[config.mk]
export PLATFORM = asap7
export DESIGN_NAME = hub75_scanner
export DESIGN_NICKNAME = d
export VERILOG_FILES = /design/src/rtl/hub75_pkg.sv /design/src/rtl/hub75_plane_mux.sv /design/src/rtl/hub75_scanner.sv
export SDC_FILE = /design/constraint.sdc
export NUM_CORES = 2
export LEC_CHECK = 0
export ABC_CLOCK_PERIOD_IN_PS = 480
export BUFFER_PORTS_ARGS = -buffer_cell BUFx2_ASAP7_75t_R
export CAP_MARGIN = 20
export CORE_AREA = 1 1 39.7 39.9
export CORNER = TC
export CTS_CLUSTER_DIAMETER = 10
export CTS_CLUSTER_SIZE = 10
export DETAILED_ROUTE_END_ITERATION = 12
export DIE_AREA = 0 0 40.7 40.9
export PLACE_DENSITY = 0.76
export RECOVER_POWER = 50
export SLEW_MARGIN = 30
export SYNTH_ARGS = -nofsm -noshare
export SYNTH_HDL_FRONTEND = slang
export SYNTH_SLANG_ARGS = --single-unit
[constraint.sdc]
# times in ps, capacitances in fF
create_clock -name clk_in -period 480 [get_ports clk_in]
set_input_delay 24 -clock clk_in [delete_from_list [all_inputs] [get_ports clk_in]]
set_output_delay 24 -clock clk_in [all_outputs]
set_load 5 [all_outputs]
[src/rtl/hub75_pkg.sv]
// Shared types and constants for the HUB75 panel scanner: FSM states, per-channel
// bit positions inside a 9-bit pixel, and the bit-plane count.
package hub75_pkg;

   typedef enum logic [2:0] {
      IDLE      = 3'd0,
      WAIT_DATA = 3'd1,
      SHIFT     = 3'd2,
      BLANK     = 3'd3,
      LATCH     = 3'd4,
      DISPLAY   = 3'd5
   } hub75_state_t;

   localparam int CH_BITS    = 3;
   localparam int NUM_PLANES = 3;
   localparam int PIX_BITS   = CH_BITS * NUM_PLANES;
   localparam int PLANE_W    = 2;
   localparam int R_LSB      = 6;
   localparam int G_LSB      = 3;
   localparam int B_LSB      = 0;

   // Bit `plane` of the channel whose LSB sits at `lsb`; unused plane codes read as 0.
   function automatic logic chan_bit(input logic [PIX_BITS-1:0] px,
                                     input int unsigned          lsb,
                                     input logic [PLANE_W-1:0]   plane);
      logic [CH_BITS-1:0] ch;
      ch = CH_BITS'(px >> lsb);
      case (plane)
         2'd0:    return ch[0];
         2'd1:    return ch[1];
         2'd2:    return ch[2];
         default: return 1'b0;
      endcase
   endfunction

endpackage

[src/rtl/hub75_plane_mux.sv]
// Combinational bit-plane selector: picks the six serial data bits (upper and lower
// half, R/G/B each) of one pixel pair for a given plane.
module hub75_plane_mux
   import hub75_pkg::*;
(
   input  logic [PIX_BITS-1:0] upper,
   input  logic [PIX_BITS-1:0] lower,
   input  logic [PLANE_W-1:0]  plane,
   output logic                r0,
   output logic                g0,
   output logic                b0,
   output logic                r1,
   output logic                g1,
   output logic                b1
);

   // Slice each channel of both pixels at the requested plane.
   always_comb begin
      r0 = chan_bit(upper, R_LSB, plane);
      g0 = chan_bit(upper, G_LSB, plane);
      b0 = chan_bit(upper, B_LSB, plane);
      r1 = chan_bit(lower, R_LSB, plane);
      g1 = chan_bit(lower, G_LSB, plane);
      b1 = chan_bit(lower, B_LSB, plane);
   end

endmodule

[src/rtl/hub75_scanner.sv]
// HUB75 panel scanner: captures one column pair, shifts it out as three binary-weighted
// bit planes (shift, blank, latch, display), then requests the next pair.
module hub75_scanner
   import hub75_pkg::*;
#(
   parameter int NUM_ROWS     = 64,
   parameter int SCAN_RATE    = 32,
   parameter int RGB_RES      = 9,
   parameter int BASE_DISPLAY = 16
)(
   input  logic                                   clk_in,
   input  logic                                   rst_in,
   input  logic [1:0][NUM_ROWS-1:0][RGB_RES-1:0]  columns,
   input  logic [$clog2(SCAN_RATE)-1:0]           col_num1,
   input  logic                                   data_valid,
   output logic                                   hub75_ready,
   output logic                                   r0,
   output logic                                   g0,
   output logic                                   b0,
   output logic                                   r1,
   output logic                                   g1,
   output logic                                   b1,
   output logic [$clog2(SCAN_RATE)-1:0]           addr,
   output logic                                   clk_out,
   output logic                                   lat,
   output logic                                   oe
);

   localparam int ADDR_W = $clog2(SCAN_RATE);
   localparam int PIX_W  = $clog2(NUM_ROWS);
   localparam int DISP_W = $clog2((BASE_DISPLAY << 2) + 1);

   hub75_state_t                          state_r;
   logic [PLANE_W-1:0]                    plane_r;
   logic [PIX_W-1:0]                      pix_r;
   logic                                  phase_r;
   logic [DISP_W-1:0]                     disp_cnt_r;
   logic [1:0][NUM_ROWS-1:0][RGB_RES-1:0] cap_r;
   logic [ADDR_W-1:0]                     cap_addr_r;

   logic [PIX_W-1:0]   sel_pix_s;
   logic [PLANE_W-1:0] sel_plane_s;
   logic [RGB_RES-1:0] upper_s;
   logic [RGB_RES-1:0] lower_s;
   logic [DISP_W-1:0]  disp_last_s;
   logic               m_r0_s, m_g0_s, m_b0_s, m_r1_s, m_g1_s, m_b1_s;
   logic [5:0]         bits_s;

   // Data for the pixel/plane about to be driven: the incoming pair on capture,
   // the next pixel while shifting, pixel 0 of the next plane when display ends.
   always_comb begin
      sel_pix_s   = '0;
      sel_plane_s = plane_r;
      upper_s     = cap_r[0][0];
      lower_s     = cap_r[1][0];
      if (state_r == WAIT_DATA) begin
         sel_plane_s = '0;
         upper_s     = columns[0][0];
         lower_s     = columns[1][0];
      end else if (state_r == SHIFT) begin
         sel_pix_s = pix_r + PIX_W'(1);
         upper_s   = cap_r[0][sel_pix_s];
         lower_s   = cap_r[1][sel_pix_s];
      end else if (state_r == DISPLAY) begin
         sel_plane_s = plane_r + PLANE_W'(1);
      end else begin
         sel_plane_s = plane_r;
      end
   end

   hub75_plane_mux u_plane_mux (
      .upper (upper_s),
      .lower (lower_s),
      .plane (sel_plane_s),
      .r0    (m_r0_s),
      .g0    (m_g0_s),
      .b0    (m_b0_s),
      .r1    (m_r1_s),
      .g1    (m_g1_s),
      .b1    (m_b1_s)
   );

   assign bits_s      = {m_r0_s, m_g0_s, m_b0_s, m_r1_s, m_g1_s, m_b1_s};
   assign disp_last_s = (DISP_W'(BASE_DISPLAY) << plane_r) - DISP_W'(1);

   // Scan FSM; every panel output is registered and set on the transition into its state.
   always_ff @(posedge clk_in) begin
      if (rst_in) begin
         state_r     <= IDLE;
         plane_r     <= '0;
         pix_r       <= '0;
         phase_r     <= 1'b0;
         disp_cnt_r  <= '0;
         cap_r       <= '0;
         cap_addr_r  <= '0;
         hub75_ready <= 1'b0;
         {r0, g0, b0, r1, g1, b1} <= 6'b000000;
         addr        <= '0;
         clk_out     <= 1'b0;
         lat         <= 1'b0;
         oe          <= 1'b1;
      end else begin
         case (state_r)
            IDLE: begin
               // Entered either from reset (ready low) or from DISPLAY (ready already set).
               if (!hub75_ready) begin
                  hub75_ready <= 1'b1;
               end else begin
                  hub75_ready <= 1'b0;
                  state_r     <= WAIT_DATA;
               end
            end
            WAIT_DATA: begin
               if (data_valid) begin
                  cap_r      <= columns;
                  cap_addr_r <= col_num1;
                  plane_r    <= '0;
                  pix_r      <= '0;
                  phase_r    <= 1'b0;
                  clk_out    <= 1'b0;
                  {r0, g0, b0, r1, g1, b1} <= bits_s;
                  state_r    <= SHIFT;
               end else begin
                  state_r <= WAIT_DATA;
               end
            end
            SHIFT: begin
               if (!phase_r) begin
                  clk_out <= 1'b1;
                  phase_r <= 1'b1;
               end else if (pix_r == PIX_W'(NUM_ROWS - 1)) begin
                  clk_out <= 1'b0;
                  phase_r <= 1'b0;
                  pix_r   <= '0;
                  addr    <= cap_addr_r;
                  state_r <= BLANK;
               end else begin
                  clk_out <= 1'b0;
                  phase_r <= 1'b0;
                  pix_r   <= sel_pix_s;
                  {r0, g0, b0, r1, g1, b1} <= bits_s;
               end
            end
            BLANK: begin
               lat     <= 1'b1;
               state_r <= LATCH;
            end
            LATCH: begin
               lat        <= 1'b0;
               oe         <= 1'b0;
               disp_cnt_r <= '0;
               state_r    <= DISPLAY;
            end
            DISPLAY: begin
               if (disp_cnt_r == disp_last_s) begin
                  oe         <= 1'b1;
                  disp_cnt_r <= '0;
                  if (plane_r == PLANE_W'(NUM_PLANES - 1)) begin
                     hub75_ready <= 1'b1;
                     state_r     <= IDLE;
                  end else begin
                     plane_r <= sel_plane_s;
                     pix_r   <= '0;
                     phase_r <= 1'b0;
                     {r0, g0, b0, r1, g1, b1} <= bits_s;
                     state_r <= SHIFT;
                  end
               end else begin
                  disp_cnt_r <= disp_cnt_r + DISP_W'(1);
               end
            end
            default: begin
               state_r     <= IDLE;
               hub75_ready <= 1'b0;
               clk_out     <= 1'b0;
               lat         <= 1'b0;
               oe          <= 1'b1;
            end
         endcase
      end
   end

endmodule
==> run metrics <==
Max Fclk 2010 MHz; Max IR drop VDD 0.00546 V; Slew Limit Fails 21; worst setup margin -17.2 ps; max incr delay on CP 72 ps; top_reg_cell synth DFFHQNx1; Worst setup SP type flip-flop; ANT cells 0; total die area 1660 sq um; Row Count 143; Register-to-Register Setup Slack -17 ps; Overflow after GRT 0; Multi-input gate area 400 sq um; pre-CTS WS 16.2 ps; die span in y 40.9 um; Synth area leaders DFFHQNx1 (44%), OA211x2 (18%), NAND2x1 (13%), BUFx2 (5.3%), OA21x2 (3.1%); crit path time final 497 ps; Initial Util 53.4%; CP Max Fanout 89; post-route ant nets 0; Synth area leader DFFHQNx1; PwrDens 11,000 nW/um^2; Seq cells post-synth 1,191; root buf cell BUFx8; delay-heaviest family, CP compound AO/OA/AOI/OAI gates; final period utilization 104%; Synth Net Count 6,873; WL/cell 3.48 um; Core Footprint 1490 sq um; count leader, synth OA211x2; YS warnings 1; CTS max path bufs 3; Routed WL 35.1 mm; Slowest-stage cell, CP DFFHQNx3; Die Wd 40.7 um; first-pass GRT wire length 41.4 mm; Vias/cell 8.57; Worst Path Arrival 598 ps; top-area cell type share of the netlist area 43.6%; Mapped Area 797 sq um; Hold Vio Cnt, Final 1,175; Layout Nets 10.9k; Area Growth Syn to Fin 44.1%; CTS tree done; critical path class flip-flop to flip-flop; failing checks negative hold slack, max-slew violations, negative setup slack; share of cells above drive strength 1 66.8%; commonest cells in the synthesized netlist OA211x2 (1,233), DFFHQNx1 (1,191), NAND2x1 (1,151), BUFx2 (582), AO21x1 (258); port bufs 1,174; hold crit path type primary input to flip-flop; Clock Latency Late Sink 128 ps; outcome finished, violations left; CP endpoint kind flip-flop; First-pass DRT Iterations 6; HPWL after DPL 20.3 mm; worst path cell trace BUFx6f > BUFx3 > BUFx10 > OA21x2 > AO21x1 > AO32x1 > OA21x2 > OR3x1 > AO21x1 > OA211x2 > AOI221x1 > OA31x2; clock skew 17.6 ps; clk slew on worst S/H paths 11 ps; H-tree depth reported by CTS 4; Max-Cap Viols 0; Seq/Total Area, Yosys 43.6%; final core occ 76.9%; # clock sinks 1,191; vias in the first global route 65.1k; post-synthesis cell type count 42; Pleak 1160 nW; ys async rst share 0%; total CTS buffers 137; DRT iter0 DRCs 2,755; Max-slew headroom -2.49%; Fillers 5,328; worst slew pin tran 328 ps; Total GRT Usage 20.7%; final setup fails 8; detailed-route via count 86.3k; sequential cell area 347 sq um; synthesized area per cell 0.139 sq um; gpl congestion 0.645; sum of buffers and inverters on the critical path 3; drt drc 0; Hold WS -61.8 ps; Post-Synthesis Cells 5,713; CP Data Required Time 581 ps; largest net degree at the start of global routing 132; IO Pins 1,175
==> through the flow <==
stage               std cells  TNS [ps]  total power, mW  area, sq um
finish                  10100     -55.9             12.6         1150
global route            10100     -2.27             12.8         1150
detailed placement       6812         0             8.06          869
CTS                      8367         0             11.7         1020
floorplan                5713         0             7.46          797
global placement         6812         0             8.04          869
==> what timing repair did <==
item	4_1_cts	5_1_grt
resized for setup	0	12
setup buffers	0	24
endpoints found under the hold margin	1175	1175
endpoints found under the setup margin	0	6
hold buffers	1395	1680
==> path summary, 6_finish.rpt <==
path                 from           to  cells after the start
min          columns[157]   cap_r[157]                      2
max reg2reg      pix_r[1]           b0                     12
min reg2reg   hub75_ready  hub75_ready                      1
max              pix_r[1]           b0                     12
==> worst register-to-register path, stage by stage (launching register included) <==
cell	delay (ps)
DFFHQNx3	72
BUFx6f	27
BUFx3	24
BUFx10	34
OA21x2	95
AO21x1	23
AO32x1	33
OA21x2	21
OR3x1	36
AO21x1	23
OA211x2	35
AOI221x1	20
OA31x2	32
==> layout by cell type (no fill, tap or decap), drive strengths merged, types with 3 or more instances in the layout <==
| cell type | synthesis | routed |
|---|---|---|
| NOR2 | 22 | 22 |
| XNOR2 | 6 | 6 |
| AO222 | 51 | 51 |
| CKINVDC | 0 | 7 |
| AO31 | 3 | 3 |
| AO32 | 91 | 91 |
| OA22 | 49 | 49 |
| AOI211 | 15 | 15 |
| AO221 | 61 | 61 |
| OR3 | 127 | 127 |
| OA33 | 12 | 12 |
| AOI22 | 22 | 22 |
| AOI21 | 29 | 29 |
| OR4 | 10 | 10 |
| OR5 | 3 | 3 |
| NAND2 | 1153 | 1153 |
| INV | 107 | 111 |
| OA222 | 24 | 24 |
| AND4 | 9 | 9 |
| AND3 | 44 | 44 |
| AO21 | 258 | 258 |
| DFFHQN | 1191 | 1191 |
| AO22 | 55 | 55 |
| OA21 | 242 | 242 |
| OA211 | 1233 | 1233 |
| BUF | 602 | 4597 |
| OAI22 | 24 | 24 |
| OR2 | 133 | 133 |
| AND2 | 105 | 105 |
| OAI21 | 16 | 16 |
| OA31 | 6 | 6 |
==> registers in the layout, indices dropped and copies added, names as in the netlist <==
register and flops:
hub75_ready 1, b1 1, pix_r 6, cap_r 1152
r1 1, cap_addr_r 5, addr 5, g1 1
g0 1, disp_cnt_r 7, oe 1, lat 1
b0 1, plane_r 2, r0 1, state_r 3
clk_out 1, phase_r 1
==> cell type report <==
class	instances	share of cell area (%)
clock inverters	11	0.333
well taps	358	0.910
clock buffers	149	4.00
inverters	107	0.424
repair buffers	4448	29.2
multi-input cells	3813	34.9
flip-flops and latches	1191	30.3
==> power by group <==
group | switching [mW] | total (mW) | leakage [nW] | internal [mW]
Combinational | 2.03 | 4.40 | 819 | 2.37
Sequential | 0.576 | 4.81 | 265 | 4.24
Clock | 1.36 | 3.42 | 76.4 | 2.05
Total | 3.97 | 12.6 | 1160 | 8.66
==> kinds of logic (layout without fill, tap and decap cells) <==
| logic type | count (synthesis) | count (layout) | share of synthesized area [%] |
|---|---|---|---|
| AOI/OAI and AO/OA | 2196 | 2196 | 32.3 |
| xor gates and xnor gates | 8 | 8 | 0.161 |
| buffers and inverters | 709 | 4715 | 6.17 |
| DFF | 1191 | 1191 | 43.6 |
| and+or+nand+nor | 1609 | 1609 | 17.8 |
==> metal layers <==
| metal | vias up | routed length (um) | global-route usage (%) |
|---|---|---|---|
| M7 | - | 35 | 0 |
| M3 | 11100 | 16300 | 39.2 |
| M2 | 44200 | 9470 | 44.1 |
| M5 | 70 | 2720 | 7.91 |
| M6 | 18 | 53 | 0 |
| M4 | 2121 | 6520 | 10.9 |
| M1 | 28800 | - | - |
Note: power is estimated with default switching activity, not from simulation.
